The PDK used here is ASAP7 with modified .lib files: the timing, capacitance and power values were changed, while the .lef, .gds and wire RC files are unchanged. All results below are for the modified .lib, and differ from what the original PDK gives.

--- src/rtl/store_merge_unit_pkg.sv ---
// rtl/store_merge_unit_pkg.sv - shared encodings, state type and alignment helper for the store merge unit
//
// Purpose: common definitions imported by store_merge_unit and store_lane_merge.
// Contents:
//   SIZE_BYTE/HALF/WORD/RSVD  request size encodings
//   smu_state_t               sequencer states
//   is_misaligned()           size/low-address legality check

package store_merge_unit_pkg;

  localparam logic [1:0] SIZE_BYTE = 2'b00;
  localparam logic [1:0] SIZE_HALF = 2'b01;
  localparam logic [1:0] SIZE_WORD = 2'b10;
  localparam logic [1:0] SIZE_RSVD = 2'b11;

  typedef enum logic [1:0] {
    ST_IDLE    = 2'd0,
    ST_RD_REQ  = 2'd1,
    ST_RD_WAIT = 2'd2,
    ST_WRITE   = 2'd3
  } smu_state_t;

  // Reserved size is always rejected; bytes can sit on any lane.
  function automatic logic is_misaligned(input logic [1:0] size, input logic [1:0] addr_lo);
    case (size)
      SIZE_BYTE: is_misaligned = 1'b0;
      SIZE_HALF: is_misaligned = addr_lo[0];
      SIZE_WORD: is_misaligned = (addr_lo != 2'b00);
      default:   is_misaligned = 1'b1;
    endcase
  endfunction

endpackage

--- src/rtl/store_merge_unit_lane_merge.sv ---
// rtl/store_merge_unit_lane_merge.sv - combinational byte/half lane insertion into a read word
//
// Purpose: little-endian merge of store data into the word read back from memory.
// Ports:
//   old_word  in  32  word read from memory
//   data      in  16  low half of the store operand (upper operand bits never matter)
//   size      in  2   SIZE_BYTE or SIZE_HALF (anything else treated as byte)
//   lane      in  2   byte address within the word
//   merged    out 32  word to write back

module store_lane_merge
  import store_merge_unit_pkg::*;
(
  input  logic [31:0] old_word,
  input  logic [15:0] data,
  input  logic [1:0]  size,
  input  logic [1:0]  lane,
  output logic [31:0] merged
);

  always_comb begin
    merged = old_word;
    if (size == SIZE_HALF) begin
      if (lane[1]) merged[31:16] = data;
      else         merged[15:0]  = data;
    end else begin
      merged[{lane, 3'b000} +: 8] = data[7:0];
    end
  end

endmodule

--- src/rtl/store_merge_unit.sv ---
// rtl/store_merge_unit.sv - sub-word store narrowing via read-modify-write on a byte-enable-less memory
//
// Purpose: accepts a store request, writes words directly and performs read/merge/write for
// bytes and halfwords. Misaligned or reserved-size requests are rejected without memory traffic;
// a read that never returns within RD_TIMEOUT wait cycles is abandoned with an error pulse.
// Ports:
//   clk, rst_n                clock, asynchronous active-low reset
//   req_valid/req_ready       request handshake (req_ready registered)
//   req_addr/req_data/req_size  byte address, operand, size (00 byte, 01 half, 10 word)
//   mem_addr                  word-aligned address, held for the whole operation
//   mem_rd_en                 one-cycle read strobe
//   mem_rd_data/mem_rd_valid  read return (only honoured while waiting for it)
//   mem_wr_en/mem_wr_data     one-cycle write strobe and merged word
//   done/misaligned/error     one-cycle completion / rejection / read-timeout pulses

module store_merge_unit
  import store_merge_unit_pkg::*;
#(
  parameter int ADDR_WIDTH = 32,
  parameter int RD_TIMEOUT = 15
) (
  input  logic                  clk,
  input  logic                  rst_n,
  input  logic                  req_valid,
  output logic                  req_ready,
  input  logic [ADDR_WIDTH-1:0] req_addr,
  input  logic [31:0]           req_data,
  input  logic [1:0]            req_size,
  output logic [ADDR_WIDTH-1:0] mem_addr,
  output logic                  mem_rd_en,
  input  logic [31:0]           mem_rd_data,
  input  logic                  mem_rd_valid,
  output logic                  mem_wr_en,
  output logic [31:0]           mem_wr_data,
  output logic                  done,
  output logic                  misaligned,
  output logic                  error
);

  // Counter value seen in the last permitted wait cycle.
  localparam logic [7:0] WAIT_LAST = 8'(RD_TIMEOUT - 1);

  smu_state_t  state;
  logic [7:0]  wait_cnt;
  logic [1:0]  lane_q;
  logic [1:0]  size_q;
  logic [15:0] data_q;
  logic [31:0] merged;
  logic        accept;

  assign accept = req_valid && req_ready;

  store_lane_merge u_lane_merge (
    .old_word (mem_rd_data),
    .data     (data_q),
    .size     (size_q),
    .lane     (lane_q),
    .merged   (merged)
  );

  always_ff @(posedge clk or negedge rst_n) begin
    if (!rst_n) begin
      state       <= ST_IDLE;
      wait_cnt    <= '0;
      lane_q      <= '0;
      size_q      <= '0;
      data_q      <= '0;
      req_ready   <= 1'b0;
      mem_addr    <= '0;
      mem_rd_en   <= 1'b0;
      mem_wr_en   <= 1'b0;
      mem_wr_data <= '0;
      done        <= 1'b0;
      misaligned  <= 1'b0;
      error       <= 1'b0;
    end else begin
      mem_rd_en  <= 1'b0;
      mem_wr_en  <= 1'b0;
      done       <= 1'b0;
      misaligned <= 1'b0;
      error      <= 1'b0;
      case (state)
        ST_IDLE: begin
          req_ready <= 1'b1;
          if (accept) begin
            if (is_misaligned(req_size, req_addr[1:0])) begin
              // Rejected requests leave the unit ready for the next one.
              misaligned <= 1'b1;
            end else begin
              req_ready <= 1'b0;
              mem_addr  <= {req_addr[ADDR_WIDTH-1:2], 2'b00};
              lane_q    <= req_addr[1:0];
              size_q    <= req_size;
              data_q    <= req_data[15:0];
              if (req_size == SIZE_WORD) begin
                mem_wr_data <= req_data;
                mem_wr_en   <= 1'b1;
                done        <= 1'b1;
                state       <= ST_WRITE;
              end else begin
                mem_rd_en <= 1'b1;
                state     <= ST_RD_REQ;
              end
            end
          end
        end
        ST_RD_REQ: begin
          wait_cnt <= '0;
          state    <= ST_RD_WAIT;
        end
        ST_RD_WAIT: begin
          // A return in the final wait cycle still completes the store.
          if (mem_rd_valid) begin
            mem_wr_data <= merged;
            mem_wr_en   <= 1'b1;
            done        <= 1'b1;
            state       <= ST_WRITE;
          end else if (wait_cnt == WAIT_LAST) begin
            error     <= 1'b1;
            req_ready <= 1'b1;
            state     <= ST_IDLE;
          end else begin
            wait_cnt <= wait_cnt + 8'd1;
          end
        end
        ST_WRITE: begin
          req_ready <= 1'b1;
          state     <= ST_IDLE;
        end
        default: state <= ST_IDLE;
      endcase
    end
  end

endmodule
--- config.mk ---
export PLATFORM = asap7
export DESIGN_NAME = store_merge_unit
export DESIGN_NICKNAME = d
export VERILOG_FILES = /design/src/rtl/store_merge_unit_pkg.sv /design/src/rtl/store_merge_unit_lane_merge.sv /design/src/rtl/store_merge_unit.sv
export SDC_FILE = /design/constraint.sdc
export NUM_CORES = 1
export LEC_CHECK = 0
export ABC_AREA = 1
export BC_NLDM_LIB_FILES = /design/modified/asap7sc7p5t_AO_RVT_FF_nldm_211120.lib /design/modified/asap7sc7p5t_INVBUF_RVT_FF_nldm_220122.lib /design/modified/asap7sc7p5t_OA_RVT_FF_nldm_211120.lib /design/modified/asap7sc7p5t_SIMPLE_RVT_FF_nldm_211120.lib /design/modified/asap7sc7p5t_SEQ_RVT_FF_nldm_220123.lib
export BUFFER_PORTS_ARGS = -buffer_cell BUFx2_ASAP7_75t_R
export CAP_MARGIN = 10
export CORE_AREA = 1 1 21.2 21.4
export CORNER = BC
export CTS_CLUSTER_SIZE = 16
export DETAILED_ROUTE_END_ITERATION = 6
export DIE_AREA = 0 0 22.2 22.4
export PLACE_DENSITY = 0.56
export SLEW_MARGIN = 0
export SYNTH_ARGS = -nofsm -noshare
export SYNTH_HDL_FRONTEND = slang
export SYNTH_HIERARCHICAL = 1
export SYNTH_MINIMUM_KEEP_SIZE = 0
export SYNTH_SLANG_ARGS = --single-unit
export TNS_END_PERCENT = 100
--- constraint.sdc ---
# times in ps, capacitances in fF
create_clock -name clk -period 124 [get_ports clk]
set_input_delay 18.6 -clock clk [delete_from_list [all_inputs] [get_ports clk]]
set_output_delay 18.6 -clock clk [all_outputs]
set_load 2 [all_outputs]
--- asap7_excerpts/config.mk ---
# From asap7/config.mk (excerpt)
# The design's config.mk overrides what is set with ?=.
export DONT_USE_CELLS          = *x1p*_ASAP7* *xp*_ASAP7*
export DONT_USE_CELLS          += SDF* ICG*
export IO_PLACER_H             ?= M4
export IO_PLACER_V             ?= M5
export PLACE_DENSITY ?= 0.60
export MIN_ROUTING_LAYER       ?= M2
export MIN_CLK_ROUTING_LAYER   ?= M4
export MAX_ROUTING_LAYER       ?= M7
--- asap7_excerpts/tech.lef ---
# From asap7/lef/asap7_tech_1x_201209.lef (excerpt)
LAYER M1
  TYPE ROUTING ;
  DIRECTION VERTICAL ;
  PITCH 0.036 ;
  WIDTH 0.018 ;
END M1
LAYER M2
  TYPE ROUTING ;
  DIRECTION HORIZONTAL ;
  WIDTH 0.018 ;
  PITCH 0.045 0.036 ;
END M2
LAYER M3
  TYPE ROUTING ;
  DIRECTION VERTICAL ;
  PITCH 0.036 ;
  WIDTH 0.018 ;
END M3
LAYER M4
  TYPE ROUTING ;
  DIRECTION HORIZONTAL ;
  PITCH 0.048 ;
  WIDTH 0.024 ;
END M4
LAYER M5
  TYPE ROUTING ;
  DIRECTION VERTICAL ;
  PITCH 0.048 ;
  WIDTH 0.024 ;
END M5
LAYER M6
  TYPE ROUTING ;
  DIRECTION HORIZONTAL ;
  PITCH 0.064 ;
  WIDTH 0.032 ;
END M6
LAYER M7
  TYPE ROUTING ;
  DIRECTION VERTICAL ;
  PITCH 0.064 ;
  WIDTH 0.032 ;
  TYPE ROUTING ;
  DIRECTION VERTICAL ;
END M7
# From asap7/lef/asap7sc7p5t_28_R_1x_220121a.lef (excerpt)
SITE asap7sc7p5t
  CLASS CORE ;
  SIZE 0.054 BY 0.270 ;
END asap7sc7p5t
--- asap7_excerpts/setRC.tcl ---
# From asap7/setRC.tcl (excerpt)
# Resistance in kohm and capacitance in fF, per um of wire. Final timing uses extracted values instead.
set_layer_rc -layer M2 -resistance 4.62311E-02 -capacitance 1.84542E-01
set_layer_rc -layer M3 -resistance 3.63251E-02 -capacitance 1.53955E-01
set_layer_rc -layer M4 -resistance 2.03083E-02 -capacitance 1.89434E-01
set_layer_rc -layer M5 -resistance 1.93005E-02 -capacitance 1.71593E-01
set_layer_rc -layer M6 -resistance 1.18619E-02 -capacitance 1.76146E-01
set_layer_rc -layer M7 -resistance 1.25311E-02 -capacitance 1.47030E-01
set_wire_rc -signal -resistance 3.23151E-02 -capacitance 1.73323E-01
set_wire_rc -clock -resistance 5.13971E-02 -capacitance 1.44549E-01
--- asap7_excerpts/modified/cells.lib ---
/* modified .lib (not the original values) */
/* An excerpt, not the whole library; the values are the modified ones that the flow read. It holds,
   for a selection of cell families, the type with the most total area after synthesis (run 1). It
   also covers part of the worst setup path after layout (run 1). Some of that path's arcs have
   their delay table, with only the index points near the path's slews and loads. Further tables are
   examples, with their first few index points only. Units and nominal conditions, the same in each
   file, are given once. Other cells, attributes and tables are omitted. */
/* /design/modified/asap7sc7p5t_AO_RVT_FF_nldm_211120.lib (modified) */
library (asap7sc7p5t_AO_RVT_FF_nldm_211120) {
  delay_model : table_lookup;
  capacitive_load_unit (1,ff);
  leakage_power_unit : "1pW";
  time_unit : "1ps";
  voltage_unit : "1V";
  nom_voltage : 0.77;
  lu_table_template (delay_template_7x7_x1) {
    variable_1 : input_net_transition;
    variable_2 : total_output_net_capacitance;
  }
  power_lut_template (power_template_7x7_x1) {
    variable_1 : input_transition_time;
    variable_2 : total_output_net_capacitance;
  }
  cell (AOI21x1_ASAP7_75t_R) {
    area : 0.11664;
    leakage_power () {
      value : 49.2835;
    }
    pin (Y) {
      direction : output;
      function : "(!A1 * !B) + (!A2 * !B)";
      max_capacitance : 23.04;
      timing () {
        related_pin : "A2";
        timing_sense : negative_unate;
        timing_type : combinational;
        cell_fall (delay_template_7x7_x1) {
          index_1 ("10, 20, 40");
          index_2 ("0.36, 0.72, 1.44, 2.88");
          values ( \
            "5.29867, 6.02834, 7.40592, 9.96394", \
            "6.33246, 7.18359, 8.7408, 11.5779", \
            "7.6622, 8.72401, 10.6846, 13.9833" \
          );
        }
      }
      internal_power () {
        related_pin : "B";
        when : "(!A1 * !A2)";
        rise_power (power_template_7x7_x1) {
          index_1 ("5, 10, 20");
          index_2 ("0.36, 0.72, 1.44");
          values ( \
            "0.399504, 0.405386, 0.411499", \
            "0.392781, 0.396044, 0.4018", \
            "0.398002, 0.399169, 0.401264" \
          );
        }
      }
    }
    pin (A1) {
      direction : input;
      capacitance : 1.00423;
      rise_capacitance : 0.990857;
      fall_capacitance : 1.00423;
    }
    pin (A2) {
      direction : input;
      capacitance : 0.882714;
      rise_capacitance : 0.88196;
      fall_capacitance : 0.882714;
    }
    pin (B) {
      direction : input;
      capacitance : 1.00571;
      rise_capacitance : 1.00571;
      fall_capacitance : 1.0037;
    }
  }
}
/* /design/modified/asap7sc7p5t_INVBUF_RVT_FF_nldm_220122.lib (modified) */
library (asap7sc7p5t_INVBUF_RVT_FF_nldm_211120) {
  lu_table_template (delay_template_7x7_x1) {
    variable_1 : input_net_transition;
    variable_2 : total_output_net_capacitance;
  }
  cell (BUFx2_ASAP7_75t_R) {
    area : 0.0729;
    leakage_power () {
      value : 64.3642;
    }
    pin (Y) {
      direction : output;
      function : "A";
      max_capacitance : 92.16;
    }
    pin (A) {
      direction : input;
      capacitance : 0.450093;
      rise_capacitance : 0.450093;
      fall_capacitance : 0.449831;
    }
  }
  cell (BUFx6f_ASAP7_75t_R) {
    area : 0.1458;
    pin (Y) {
      direction : output;
      function : "A";
      max_capacitance : 184.32;
      timing () {
        related_pin : "A";
        timing_sense : positive_unate;
        timing_type : combinational;
        cell_fall (delay_template_7x7_x1) {
          index_1 ("5, 10, 20");
          index_2 ("11.52, 23.04");
          values ( \
            "12.6666, 16.5075", \
            "14.0186, 17.8517", \
            "16.4281, 20.2591" \
          );
        }
      }
    }
    pin (A) {
      direction : input;
      capacitance : 1.03986;
      rise_capacitance : 1.03986;
      fall_capacitance : 1.0371;
    }
  }
  cell (INVx1_ASAP7_75t_R) {
    area : 0.04374;
    leakage_power () {
      value : 43.7057;
    }
    pin (Y) {
      direction : output;
      function : "!A";
      max_capacitance : 46.08;
    }
    pin (A) {
      direction : input;
      capacitance : 0.629019;
      rise_capacitance : 0.628984;
      fall_capacitance : 0.629019;
    }
  }
  cell (INVx3_ASAP7_75t_R) {
    area : 0.0729;
    pin (Y) {
      direction : output;
      function : "!A";
      max_capacitance : 92.16;
      timing () {
        related_pin : "A";
        timing_sense : negative_unate;
        timing_type : combinational;
        cell_fall (delay_template_7x7_x1) {
          index_1 ("5, 10, 20, 40");
          index_2 ("5.76, 11.52");
          values ( \
            "7.04228, 11.3059", \
            "8.54899, 12.7632", \
            "10.9909, 15.8766", \
            "14.1197, 20.6301" \
          );
        }
      }
    }
    pin (A) {
      direction : input;
      capacitance : 1.80269;
      rise_capacitance : 1.80198;
      fall_capacitance : 1.80269;
    }
  }
}
/* /design/modified/asap7sc7p5t_OA_RVT_FF_nldm_211120.lib (modified) */
library (asap7sc7p5t_OA_RVT_FF_nldm_211120) {
  lu_table_template (delay_template_7x7_x1) {
    variable_1 : input_net_transition;
    variable_2 : total_output_net_capacitance;
  }
  cell (OAI21x1_ASAP7_75t_R) {
    area : 0.11664;
    leakage_power () {
      value : 108.058;
    }
    pin (Y) {
      direction : output;
      function : "(!A1 * !A2) + (!B)";
      max_capacitance : 46.08;
      timing () {
        related_pin : "A2";
        timing_sense : negative_unate;
        timing_type : combinational;
        cell_rise (delay_template_7x7_x1) {
          index_1 ("10, 20");
          index_2 ("0.72, 1.44");
          values ( \
            "9.06085, 11.0225", \
            "10.941, 13.1817" \
          );
        }
      }
    }
    pin (A1) {
      direction : input;
      capacitance : 1.02854;
      rise_capacitance : 1.02854;
      fall_capacitance : 1.01668;
    }
    pin (A2) {
      direction : input;
      capacitance : 0.895504;
      rise_capacitance : 0.894416;
      fall_capacitance : 0.895504;
    }
    pin (B) {
      direction : input;
      capacitance : 1.14448;
      rise_capacitance : 1.14396;
      fall_capacitance : 1.14448;
    }
  }
}
/* /design/modified/asap7sc7p5t_SIMPLE_RVT_FF_nldm_211120.lib (modified) */
library (asap7sc7p5t_SIMPLE_RVT_FF_nldm_250407) {
  lu_table_template (delay_template_7x7) {
    variable_1 : input_net_transition;
    variable_2 : total_output_net_capacitance;
  }
  power_lut_template (power_template_7x7) {
    variable_1 : input_transition_time;
    variable_2 : total_output_net_capacitance;
  }
  cell (AND3x1_ASAP7_75t_R) {
    area : 0.08748;
    cell_leakage_power : 49.0065;
    leakage_power () {
      value : 49.0065;
    }
    pin (Y) {
      direction : output;
      function : "(A * B * C)";
      max_capacitance : 46.08;
      timing () {
        related_pin : "C";
        timing_sense : positive_unate;
        timing_type : combinational;
        cell_rise (delay_template_7x7) {
          index_1 ("10, 20, 40");
          index_2 ("0.72, 1.44, 2.88");
          values ( \
            "12.8189, 14.6911, 17.8984", \
            "13.6819, 15.5604, 18.7763", \
            "14.9254, 16.8564, 20.127" \
          );
        }
      }
      internal_power () {
        related_pin : "C";
        rise_power (power_template_7x7) {
          index_1 ("5, 10, 20");
          index_2 ("0.72, 1.44, 2.88");
          values ( \
            "0.452656, 0.464949, 0.479783", \
            "0.439309, 0.451469, 0.466349", \
            "0.426925, 0.43488, 0.448135" \
          );
        }
      }
    }
    pin (A) {
      direction : input;
      capacitance : 0.646789;
      rise_capacitance : 0.645898;
      fall_capacitance : 0.646789;
    }
    pin (B) {
      direction : input;
      capacitance : 0.606323;
      rise_capacitance : 0.606323;
      fall_capacitance : 0.595263;
    }
    pin (C) {
      direction : input;
      capacitance : 0.638963;
      rise_capacitance : 0.638963;
      fall_capacitance : 0.627143;
    }
  }
  cell (NAND2x1_ASAP7_75t_R) {
    area : 0.08748;
    cell_leakage_power : 73.0228;
    leakage_power () {
      value : 73.0228;
    }
    pin (Y) {
      direction : output;
      function : "(!A) + (!B)";
      max_capacitance : 46.08;
      timing () {
        related_pin : "A";
        timing_sense : negative_unate;
        timing_type : combinational;
        cell_rise (delay_template_7x7) {
          index_1 ("5, 10, 20");
          index_2 ("0.72, 1.44, 2.88");
          values ( \
            "9.77122, 12.2941, 17.1981", \
            "11.8364, 14.3743, 19.3118", \
            "15.4908, 18.5105, 23.6426" \
          );
        }
      }
    }
    pin (A) {
      direction : input;
      capacitance : 0.884764;
      rise_capacitance : 0.884764;
      fall_capacitance : 0.857154;
    }
    pin (B) {
      direction : input;
      capacitance : 0.886051;
      rise_capacitance : 0.884731;
      fall_capacitance : 0.886051;
    }
  }
  cell (NOR2x1_ASAP7_75t_R) {
    area : 0.08748;
    cell_leakage_power : 56.4237;
    leakage_power () {
      value : 56.4237;
    }
    pin (Y) {
      direction : output;
      function : "(!A * !B)";
      max_capacitance : 46.08;
    }
    pin (A) {
      direction : input;
      capacitance : 1.11123;
      rise_capacitance : 1.07381;
      fall_capacitance : 1.11123;
    }
    pin (B) {
      direction : input;
      capacitance : 1.12627;
      rise_capacitance : 1.12627;
      fall_capacitance : 1.12427;
    }
  }
  cell (NOR2x2_ASAP7_75t_R) {
    area : 0.1458;
    pin (Y) {
      direction : output;
      function : "(!A * !B)";
      max_capacitance : 92.16;
      timing () {
        related_pin : "A";
        timing_sense : negative_unate;
        timing_type : combinational;
        cell_rise (delay_template_7x7) {
          index_1 ("10, 20");
          index_2 ("5.76, 11.52");
          values ( \
            "13.5384, 20.8602", \
            "15.8504, 23.2412" \
          );
        }
      }
    }
    pin (A) {
      direction : input;
      capacitance : 2.15048;
      rise_capacitance : 2.07956;
      fall_capacitance : 2.15048;
    }
    pin (B) {
      direction : input;
      capacitance : 2.27111;
      rise_capacitance : 2.27111;
      fall_capacitance : 2.26681;
    }
  }
  cell (TIEHIx1_ASAP7_75t_R) {
    area : 0.04374;
    cell_leakage_power : 0.657283;
    leakage_power () {
      value : 0.657283;
    }
    pin (H) {
      direction : output;
      function : "1";
    }
  }
}
/* /design/modified/asap7sc7p5t_SEQ_RVT_FF_nldm_220123.lib (modified) */
library (asap7sc7p5t_SEQ_RVT_FF_nldm_220123) {
  lu_table_template (delay_template_7x7) {
    variable_1 : input_net_transition;
    variable_2 : total_output_net_capacitance;
  }
  power_lut_template (passive_power_template_7x1) {
    variable_1 : input_transition_time;
  }
  cell (DFFASRHQNx1_ASAP7_75t_R) {
    area : 0.37908;
    leakage_power () {
      value : 120.123;
    }
    pin (QN) {
      direction : output;
      function : "IQN";
      max_capacitance : 46.08;
      timing () {
        related_pin : "CLK";
        timing_sense : non_unate;
        timing_type : rising_edge;
        cell_rise (delay_template_7x7) {
          index_1 ("10, 20");
          index_2 ("1.44, 2.88, 5.76");
          values ( \
            "29.4007, 33.4834, 40.2566", \
            "31.2964, 35.3788, 42.1541" \
          );
        }
      }
    }
    pin (CLK) {
      direction : input;
      capacitance : 0.357238;
      rise_capacitance : 0.357238;
      fall_capacitance : 0.3571;
      internal_power () {
        when : "(!D * !RESETN * !SETN * !QN)";
        rise_power (passive_power_template_7x1) {
          index_1 ("5, 10, 20");
          values ( \
            "0.411435, 0.405482, 0.399716" \
          );
        }
      }
    }
    pin (D) {
      direction : input;
      capacitance : 0.442635;
      rise_capacitance : 0.442635;
      fall_capacitance : 0.440563;
    }
    pin (RESETN) {
      direction : input;
      capacitance : 0.570065;
      rise_capacitance : 0.570065;
      fall_capacitance : 0.568215;
    }
    pin (SETN) {
      direction : input;
      capacitance : 0.826767;
      rise_capacitance : 0.825098;
      fall_capacitance : 0.826767;
    }
    ff (IQN,IQNN) {
      clear : "!SETN";
      clocked_on : "CLK";
      next_state : "!D";
      preset : "!RESETN";
    }
  }
}
# results with the modified .lib
# After elaboration in Yosys (flattened, before gate mapping)
# Index checks and enable logic that the tools add are counted.
# Widths: inputs -> output; s select.
dict set report totals {
  mem_bits_rw 0
  reg_bits 97
  out_inout_bits 70
  wordCells 84
  mem_count 0
  latchBits 0
  rom_bits 0
  input_bits 102
}
dict set report op_classes {
  n_addsub 2
  shift 2
  reduce_logical 12
  eq_ne 15
  mul 0
  mux 40
  bitwise 1
  n_lt_le_gt_ge 0
  div_mod_pow 0
}
# op count
set ops {}
lappend ops {{$mux 32} 5}
lappend ops {{$pmux 32 s2} 1}
lappend ops {{$bwmux 32} 1}
lappend ops {{$mux 16} 2}
lappend ops {{$shift 8x7->32 const A} 1}
lappend ops {{$shiftx 8x7->32} 1}
lappend ops {{$mux 1} 19}
lappend ops {{$mux 8} 2}
lappend ops {{$pmux 8 s2} 1}
lappend ops {{$ne 2x2->1 const B} 7}
lappend ops {{$reduce_and 3->1} 4}
lappend ops {{$mux 2} 5}
lappend ops {{$add 8x1->8 const B} 1}
lappend ops {{$eq 8x4->1 const B} 1}
lappend ops {{$pmux 2 s4} 1}
lappend ops {{$neg 5->7} 1}
lappend ops {{$eq 2x1->1 const B} 3}
lappend ops {{$eq 2x2->1 const B} 3}
lappend ops {{$pmux 1 s3} 2}
lappend ops {{$reduce_bool 2->1} 3}
lappend ops {{$reduce_and 5->1} 1}
lappend ops {{$logic_not 2->1} 2}
lappend ops {{$ne 3x3->1 const B} 1}
lappend ops {{$reduce_bool 3->1} 1}
lappend ops {{other kinds (3)} 3}

# Longest topological paths before layout
# Gate-level depths: netlist (run 1).
dict set report logic_depth {
  depth_word 7
  ltp_mapped 10
  ltp_nobuf 8
}

# Cells and area by module
# The synthesis (run 1) kept the hierarchy.
# mod cells_each n_inst area_per_inst_um2 seq_area_each_um2
set by_module_without_submodules {}
lappend by_module_without_submodules {store_merge_unit 546 1 75.699 36.771}
lappend by_module_without_submodules {store_lane_merge 253 1 24.626 0.000}

# Worst setup path before layout (run 1)
# Ideal clock, no wire load.
dict set report synth_path {
  kind {register to register}
  from {register size_q[1]}
  to {register mem_wr_data[20]}
  setup_ps 10.4
  path_buffers 1
  t_arrival_ps 132.7
  slack_ps -19.1
  stages_incl_launch_ff 10
  required_time_ps 113.6
  period_less_slack_ps 143.1
  cell_sequence {DFFASRHQNx1 > INVx1 > INVx4 > NAND2x2 > BUFx12f > OAI21x1 > OAI21x1 > AND3x1 > AOI21x1 > AOI21x1}
}
dict set report synth_via {
  elab_chain_len 4
}
# item line_no
set synth_rtl {}
lappend synth_rtl {{start: declaration} store_merge_unit.sv:46} ;# logic [1:0] size_q;
lappend synth_rtl {{start signal: assignment} store_merge_unit.sv:93} ;# size_q <= req_size;
lappend synth_rtl {{$eq 2x1->1} store_merge_unit_lane_merge.sv:23} ;# if (size == SIZE_HALF) begin
lappend synth_rtl {{$mux 32} store_merge_unit_lane_merge.sv:23}
lappend synth_rtl {{via merged[20]} store_merge_unit.sv:48} ;# logic [31:0] merged;
lappend synth_rtl {{$mux 32} store_merge_unit.sv:113} ;# if (mem_rd_valid) begin
lappend synth_rtl {{$pmux 32 s2} store_merge_unit.sv:82} ;# case (state)
lappend synth_rtl {{end signal: assignment} store_merge_unit.sv:96} ;# mem_wr_data <= req_data;
lappend synth_rtl {{end signal: assignment} store_merge_unit.sv:114} ;# mem_wr_data <= merged;
lappend synth_rtl {{end: declaration} store_merge_unit.sv:34} ;# output logic [31:0] mem_wr_data,
# The timed path passes the listed nets, and every way through them passes these cells. The select of a mux whose other input is x is not followed.
# A chain may end at the register's enable or synchronous reset.

# Worst setup path in the final report (run 1)
dict set report layout_path {
  from {register lane_q[1]}
  to {register mem_wr_data[13]}
}
dict set report layout_via {
  elab_chain_len 6
  word_cells_on_any_way 8
  classes_between {add/sub: 1; shift: 2; mux: 5}
}
# item line_no
set layout_rtl {}
lappend layout_rtl {{start: declaration} store_merge_unit.sv:45} ;# logic [1:0] lane_q;
lappend layout_rtl {{start signal: assignment} store_merge_unit.sv:92} ;# lane_q <= req_addr[1:0];
lappend layout_rtl {{$neg 5->7} store_merge_unit_lane_merge.sv:27} ;# merged[{lane, 3'b000} +: 8] = data[7:0];
lappend layout_rtl {{$shiftx 8x7->32 or $shift 8x7->32 (tied branches)} store_merge_unit_lane_merge.sv:27}
lappend layout_rtl {{$bwmux 32} store_merge_unit_lane_merge.sv:27}
lappend layout_rtl {{$mux 32 *} store_merge_unit_lane_merge.sv:23}
lappend layout_rtl {{via merged[13]} store_merge_unit.sv:48}
lappend layout_rtl {{$mux 32 *} store_merge_unit.sv:113}
lappend layout_rtl {{$pmux 32 s2 *} store_merge_unit.sv:82}
# Mark *: on every way through the listed nets, which the timed path passes. The rest lies on a longest branch. The select of a mux whose other input is x is not followed.

# Cells and area after synthesis (run 1), for the excerpt's cell types
# cell count total_area_um2
set synth_cells_by_type {}
lappend synth_cells_by_type {DFFASRHQNx1 97 36.771}
lappend synth_cells_by_type {AOI21x1 156 18.196}
lappend synth_cells_by_type {AND3x1 106 9.273}
lappend synth_cells_by_type {OAI21x1 56 6.532}
lappend synth_cells_by_type {INVx1 129 5.642}
lappend synth_cells_by_type {NOR2x1 44 3.849}
lappend synth_cells_by_type {BUFx2 39 2.843}
lappend synth_cells_by_type {NAND2x1 14 1.225}
lappend synth_cells_by_type {BUFx6f 8 1.166}
lappend synth_cells_by_type {NOR2x2 4 0.583}
lappend synth_cells_by_type {INVx3 4 0.292}
lappend synth_cells_by_type {TIEHIx1 1 0.044}
lappend synth_cells_by_type {{other types (18)} 141 13.909}
lappend synth_cells_by_type {total 799 100.325}

# Worst setup path after layout (run 1), arc by arc
# Loads are pin plus wire capacitance. Wire resistance can move a delay away from a plain table lookup.
dict set report layout_path_start {
  kind {register to register}
  launch_clock_arrival_ps 39.1
}
# cell arc edge_in_out input_wire_delay_ps in_slew_ps load_fF cell_delay_ps
set layout_arcs {}
lappend layout_arcs {DFFASRHQNx1 CLK->QN rise->rise 0.0 16.4 1.86 31.8}
lappend layout_arcs {INVx3 A->Y rise->fall 0.1 14.8 6.04 9.8}
lappend layout_arcs {BUFx6f A->Y fall->fall 0.2 13.1 12.44 14.5}
lappend layout_arcs {NOR2x2 A->Y fall->rise 0.9 12.2 9.93 18.4}
lappend layout_arcs {AOI21x1 A2->Y rise->fall 1.7 34.2 0.95 8.9}
lappend layout_arcs {OAI21x1 A2->Y fall->rise 0.1 11.0 1.42 11.1}
lappend layout_arcs {AND3x1 C->Y rise->rise 0.2 17.1 1.36 15.0}
lappend layout_arcs {AOI21x1 B->Y rise->fall 0.2 9.7 1.02 6.2}
lappend layout_arcs {AOI21x1 A2->Y fall->rise 0.1 9.2 0.91 7.9}
dict set report layout_capture {
  t_arrival_ps 166.1
  required_time_ps 153.1
  slack_ps -13.0
}

# results with the modified .lib
==> impl_results.md, run 1 <==
* Clk root buf: BUFx4
* H-tree Lvls at 3
* Final period util at 110.5%
* Seq/Total Area, Yosys at between 30 and 40%
* Max clock buf depth at 2
* Pwr dens at 67610 nW/um^2
* Pins Over Slew Limit at 0
* Multi-input logic area at about 52 um^2
* Worst Tran Pin Value at ~55 ps
* WL M3 at approximately 1.5 mm
* Ys flop type: DFFASRHQNx1
* Final WL at roughly 3.1 mm
* Crit path required time at about 150 ps
* Worst Slack Setup Final at -12.98 ps
* CP startpoint kind: register
* Clock buffer count from CTS at 9
* Pwr Total at 9835 uW
* Final min period at between 100 and 150 ps
* # port buffers at between 150 and 200
* Area Overhead vs Synth at 45.01%
* Global-route wire length before repair at between 4 and 5 mm
* Peak Freq at approximately 7.3 GHz
* Final hold violations at 0
* Clock skew at around 3.2 ps
* Layout fillers at between 2000 and 2500
* Crit path cell chain: INVx3 -> BUFx6f -> NOR2x2 -> AOI21x1 -> OAI21x1 -> AND3x1 -> AOI21x1 -> AOI21x1
* Final cell count without fillers at between 1000 and 1500
* Max-slew headroom at ~83%
* Post-route cell area at 145.5 um^2
* Post-DP HPWL at 2.380 mm
* Max-cap check violation count at 0
* Die area at between 400 and 500 um^2
* Finish-stage setup viols at 87
* Area contributors post-synth: DFFASRHQNx1, AOI21x1, AND3x1
* Via/cell ratio at between 6 and 7
* Number of global-route vias before repair at between 8000 and 9000
* Critical path arrival at around 170 ps
* Mapped Area at about 100 um^2
* Skew-Pair Late Insertion Delay at between 30 and 40 ps
* Clock sinks at between 90 and 100
* CP most frequent cell: AOI21x1
* Inserted Diodes at 0
* All-Layer GR Usage at ~7.4%
* Crit path largest cell delay at between 30 and 40 ps
* Top cells by count, synth: AOI21x1, INVx1, AND3x1
* Yosys reg bits at 97
* Placed cell areas at 127.9 um^2
* Synth async-reset ratio at 100.0%
* Core Box Area at just over 400 um^2
* Pre-CTS WS at -11.76 ps
* Vias after detailed routing at between 8000 and 9000
* CTS tree: done
* Synth warn at 33
* DR WL M4 at 291 um
* Count leader, synth: AOI21x1
* Nets at between 1000 and 1500
* Slowest CP cell: DFFASRHQNx1
* Max rail drop VDD at 16.50 mV
* Post-route DRC at 0
* CP bufs+invs at 2
* Drt first-iter violations at 123
* Antenna-violating nets left at 0
* Sequential Area at between 30 and 40 um^2
* Crit path max-delay family: compound AO/OA/AOI/OAI gates
* I/O Pins at 172
* Starting Density at 24.60%
* Violated checks: negative setup slack
* Die Y-Extent at between 20 and 25 um
* # rows at 75
* Dominant cell type by area after synthesis: DFFASRHQNx1
* Leak at about 0.064 uW
* Post-synthesis cell type count at 30
* Worst Path Max Fanout at 10
* DP Cell Count at 1269
* Share of cells above drive strength 1 at around 42%
* Highest metal used: M5
* Post-synthesis cell count at 799
* Routed length per instance at between 2 and 2.5 um
* Reg clk slew, reported paths at about 16 ps
* Syn_area_per_cell at around 0.13 um^2
* M2 WL at between 1 and 1.5 mm
* Status: finished, violations left
* Synth top area share at between 30% and 40%
* Die outline width at 22.20 um
* RSZ-0062 raised after global routing: yes
* DR pass1 iterations at 4
* Largest net degree at the start of global routing at 33
* Critical setup path kind: register to register
* Worst hold path type: input pin to asynchronous set/reset pin
* Global route overflow at 0
* GPL Wtd Cong at about 0.57
* CP endpoint kind: register
-- what timing repair did --
| action | in CTS | in global routing |
|---|---|---|
| endpoints found under the setup margin | 93 | 91 |
| pin swaps | 26 | 48 |
| resized for setup | 46 | 63 |
| cloned | 5 | 11 |
| endpoints found under the hold margin | 95 | 3 |
| setup buffers | 20 | 18 |
| hold buffers | 86 | 3 |
-- stage by stage --
stage | setup TNS (ps) | util, % | hold slack, ps
final | -657.4 | 35.67 | 2.172
after global routing | -1034 | 35.67 | 0.4111
after CTS | -454.9 | 34.45 | 0.4596
after detailed placement | -704.7 | 31.37 | 29.87
after global placement | -621.2 | 31.37 | 30.04
after floorplan | -359.1 | - | 6.768
-- sequential cells by signal, indices dropped and copies added, names as in the netlist --
name and flops:
data_q 16, done 1, error 1, lane_q 2, mem_addr 30, mem_rd_en 1
mem_wr_data 32, misaligned 1, req_ready 1, size_q 2, state 2, wait_cnt 8
-- cell type report --
class / count / share of cell area, %
multi-input combinational: 496 / 36.08
timing repair buffer: 422 / 26.72
sequential: 97 / 25.28
inverter: 143 / 4.640
tap: 150 / 3.007
tie: 99 / 2.977
clock buffer: 11 / 1.092
clock inverter: 4 / 0.2105
-- worst reg2reg max path: stages, from the launching register on --
cell and delay [ps]:
DFFASRHQNx1 32, INVx3 10, BUFx6f 15, NOR2x2 19, AOI21x1 11, OAI21x1 11
AND3x1 15, AOI21x1 6, AOI21x1 8
-- placed cells by master (no fill, tap or decap) --
cell type / synthesis / final
AND2x2: 39 / 34
BUFx6f: 8 / 57
INVx3: 4 / 9
AND4x1: 1 / 1
BUFx12f: 3 / 13
OA21x2: 3 / 3
DFFASRHQNx1: 97 / 97
NOR3x1: 2 / 2
AND2x4: 1 / 6
INVx2: 8 / 12
INVx1: 129 / 122
BUFx24: 0 / 1
AND3x4: 1 / 2
AOI22x1: 9 / 9
BUFx3: 9 / 90
BUFx2: 39 / 258
NAND2x2: 4 / 8
AO22x2: 0 / 1
NAND2x1: 14 / 10
BUFx4: 0 / 9
TIEHIx1: 1 / 97
AND3x1: 106 / 106
INVx4: 2 / 3
OAI21x1: 56 / 56
INVx5: 0 / 1
NOR2x1: 44 / 33
NAND3x2: 0 / 1
NOR2x2: 4 / 15
AOI21x1: 156 / 156
TIELOx1: 1 / 2
AO21x1: 53 / 53
BUFx12: 0 / 1
BUFx4f: 2 / 4
-- kinds of logic after synthesis --
logic type	after synthesis	share of synthesized area, %
and+or+nand+nor	218	19.90
AOI/OAI and AO/OA	278	31.01
buffers and inverters	204	12.35
DFF	97	36.65
other	2	0.08720
-- layer usage --
layer	vias up	global-route usage, %
M1	3432	-
M2	4894	16.79
M3	447	14.67
M4	103	2.699
M5	0	2.117
M6	0	0
M7	-	0
-- where the power goes --
group	leakage [uW]	internal, uW	switching [uW]
combinational	0.0554	3410	3230
clock	0.00130	365	361
sequential	0.00702	2320	158
total	0.0637	6090	3740
-- final timing paths --
check / from / to / slack (ps) / depth (start not counted)
worst max-delay path: lane_q[1] / mem_wr_data[13] / -13 / 8
worst min-delay path: rst_n / wait_cnt[1] / 2 / 3
worst max register to register: lane_q[1] / mem_wr_data[13] / -13 / 8
worst min register to register: mem_wr_data[29] / mem_wr_data[29] / 32 / 3
max in group asynchronous: rst_n / data_q[1] / 101 / 3
min in group clk: req_data[14] / mem_wr_data[14] / 2 / 4
No activity file was read; power rests on OpenSTA's default activity.
==> run 2: changes to the inputs <==
CTS_BUF_LIST = BUFx16f_ASAP7_75t_R   (was unset)
SKIP_LAST_GASP = 1   (was unset)
# results with the modified .lib
==> run 2 against run 1 <==
The run still ends with negative setup slack unresolved. Register-to-register slack about the same. Combinational power decreased by 2%. Total power increased by 3.4%. Utilization decreased by 1.4 points. Global-route usage decreased by 0.057 points. Die area unchanged. Clock skew decreased by 0.37 ps. Fmax increased by 0.47%. Setup slack improved by 0.65 ps. Cell area decreased by 3.9%. First-iteration DRC count increased by 3.3%. Critical path type unchanged.
==> impl_results.md, run 2 (synthesis results as in run 1) <==
* Final hold violations at 0 (unchanged)
* DR WL M4 at 301 um (+3.4%)
* M2 Use GR at 16.31% (-0.47 points)
* Global route overflow at 0 (unchanged)
* Max clock buf depth at 2 (unchanged)
* Status: finished, violations left
* Area Overhead vs Synth at 39.36%
* Worst Path Max Fanout at 6 (-4)
* M2 WL at 1.162 mm (-3.6%)
* # port buffers at 169 (unchanged)
* Final WL at 3.047 mm (-2.7%)
* DR pass1 iterations at 4 (unchanged)
* Layout fillers at 2032 (-1.6%)
* # rows at 75 (unchanged)
* Leak at 0.06166 uW (-3.3%)
* Starting Density at 24.60% (unchanged)
* Placed cell areas at 127.9 um^2 (unchanged)
* RSZ-0062 raised after global routing: yes
* Hold_ws at 2.301 ps (+0.1286 ps)
* All-Layer GR Usage at 7.354% (-0.057 points)
* Number of global-route vias before repair at 7902 (-4.7%)
* Finish-stage setup viols at 74 (-15%)
* Core Box Area at 407.9 um^2 (unchanged)
* Clock skew at 2.845 ps (-0.3712 ps)
* Commonest non-fill, non-tap cell in the layout: BUFx2
* Clock buffer count from CTS at 9 (unchanged)
* Pwr dens at 72730 nW/um^2 (+7.6%)
* Post-DP HPWL at 2.380 mm (unchanged)
* Max rail drop VDD at 18.36 mV (+11%)
* CTS tree: done
* Worst hold path type: input pin to register
* Vias after detailed routing at 8394 (-5.4%)
* Sequential Area at 36.77 um^2 (unchanged)
* Top Registers: mem_wr_data x32, mem_addr x30, data_q x16
* Final cell count without fillers at 1324 (-6.9%)
* Worst Slack Setup Final at -12.33 ps (+0.6454 ps)
* GPL Wtd Cong at 0.5725 (unchanged)
* CP startpoint kind: register
* Multi-input logic area at 52.60 um^2 (+0.22%)
* Final min period at 136.3 ps (-0.6454 ps)
* Final period util at 109.9% (-0.52 points)
* H-tree Lvls at 3 (unchanged)
* Inserted Diodes at 0 (unchanged)
* Via/cell ratio at 6.340 (+1.6%)
* Final core utilization at 34.28% (-1.4 points)
* Post-route cell area at 139.8 um^2 (-3.9%)
* Nets at 1272 (-7.2%)
* Number of flip-flops in the largest register at 32 (unchanged)
* Die outline width at 22.20 um (unchanged)
* Clk root buf: BUFx16f
* Register with the most flip-flops: mem_wr_data
* Largest net degree at the start of global routing at 33 (unchanged)
* CP endpoint kind: register
* Grt peak-use layer: M2
* GRT M4 Usage at 3.102% (+0.40 points)
* Pins Over Slew Limit at 0 (unchanged)
* Critical path arrival at 154 ps (-12 ps)
* Reg clk slew, reported paths at 8 ps (-8 ps)
* M3 Use GR at 14.46% (-0.20 points)
* Drt first-iter violations at 127 (+3.3%)
* Skew-Pair Late Insertion Delay at 29 ps (-10 ps)
* I/O Pins at 172 (unchanged)
* Die area at 497.3 um^2 (unchanged)
* Routed length per instance at 2.301 um (+4.5%)
* Crit path required time at 142 ps (-11 ps)
* Global-route wire length before repair at 4.478 mm (-1.6%)
* Critical setup path kind: register to register
* Share of cells above drive strength 1 at 37.14% (-4.4 points)
* Antenna-violating nets left at 0 (unchanged)
* Worst Tran Pin Value at 56.80 ps (+1.339 ps)
* Clock sinks at 97 (unchanged)
* Post-route DRC at 0 (unchanged)
* Max-slew headroom at 82.25% (-0.42 points)
* Max-cap check violation count at 0 (unchanged)
* Violated checks: negative setup slack
* Peak Freq at 7.335 GHz (+0.47%)
* Die Y-Extent at 22.40 um (unchanged)
* DP Cell Count at 1269 (unchanged)
* WL M3 at 1.472 mm (-3.6%)
* Most frequent cells in the layout: BUFx2, AOI21x1, INVx1
-- run 2: cell types whose count changed in the layout (fill, tap and decap cells not counted), sizes merged --
cell,change
BUF,-99
INV,+1
-- run 2: timing repair --
item	4_1_cts	5_1_grt
endpoints found under the setup margin	93	92
hold endpoints to repair	3	0
hold buffers	1	0
resized for setup	46	61
pin swaps	20	59
setup buffers	20	8
cloned	8	7
-- run 2: layout make-up --
type	instances	share of cell area (%)
multi-input combinational	496	37.63
timing repair buffer	324	22.44
tap	150	3.129
clock inverter	5	0.2607
tie	99	3.097
sequential	97	26.30
inverter	143	4.849
clock buffer	10	2.294
-- run 2: per-layer routing --
metal,part of all wire [%],vias up
M6,0,0
M1,-,3236
M7,0,-
M5,3.6,0
M4,9.9,87
M3,48,404
M2,38,4667
-- run 2: path summary, 6_finish.rpt --
path / start / to / slack, ps / cells after the start
worst max-delay path: lane_q[1] / mem_wr_data[18] / -12 / 9
worst min-delay path: req_data[29] / mem_wr_data[29] / 2 / 3
worst max register to register: lane_q[1] / mem_wr_data[18] / -12 / 9
worst min register to register: mem_wr_data[29] / mem_wr_data[29] / 32 / 3
max in group asynchronous: rst_n / mem_addr[2] / 74 / 3
min in group asynchronous: rst_n / mem_wr_data[11] / 8 / 2
-- run 2: through the flow --
step / setup WS (ps) / setup TNS (ps) / total power [uW]
2_1_floorplan: -17.29 / -359.1 / 6795
4_1_cts: -11.75 / -459.8 / 9882
5_1_grt: -16.60 / -913.3 / 10530
3_3_place_gp: -10.69 / -621.2 / 8279
3_5_place_dp: -11.76 / -704.7 / 8297
6_report: -12.33 / -521.2 / 10170
-- run 2: critical path, stage by stage (launching register included) --
cell         delay (ps)
DFFASRHQNx1          30
INVx3                11
BUFx6f               13
BUFx6f               12
AND2x2               13
OAI21x1               8
OAI21x1               7
AND3x1               15
AOI21x1               6
AOI21x1               7
-- run 2: report_power, final --
part | switching, uW | internal (uW)
Clock | 417 | 776
Sequential | 161 | 2340
Combinational | 3190 | 3280
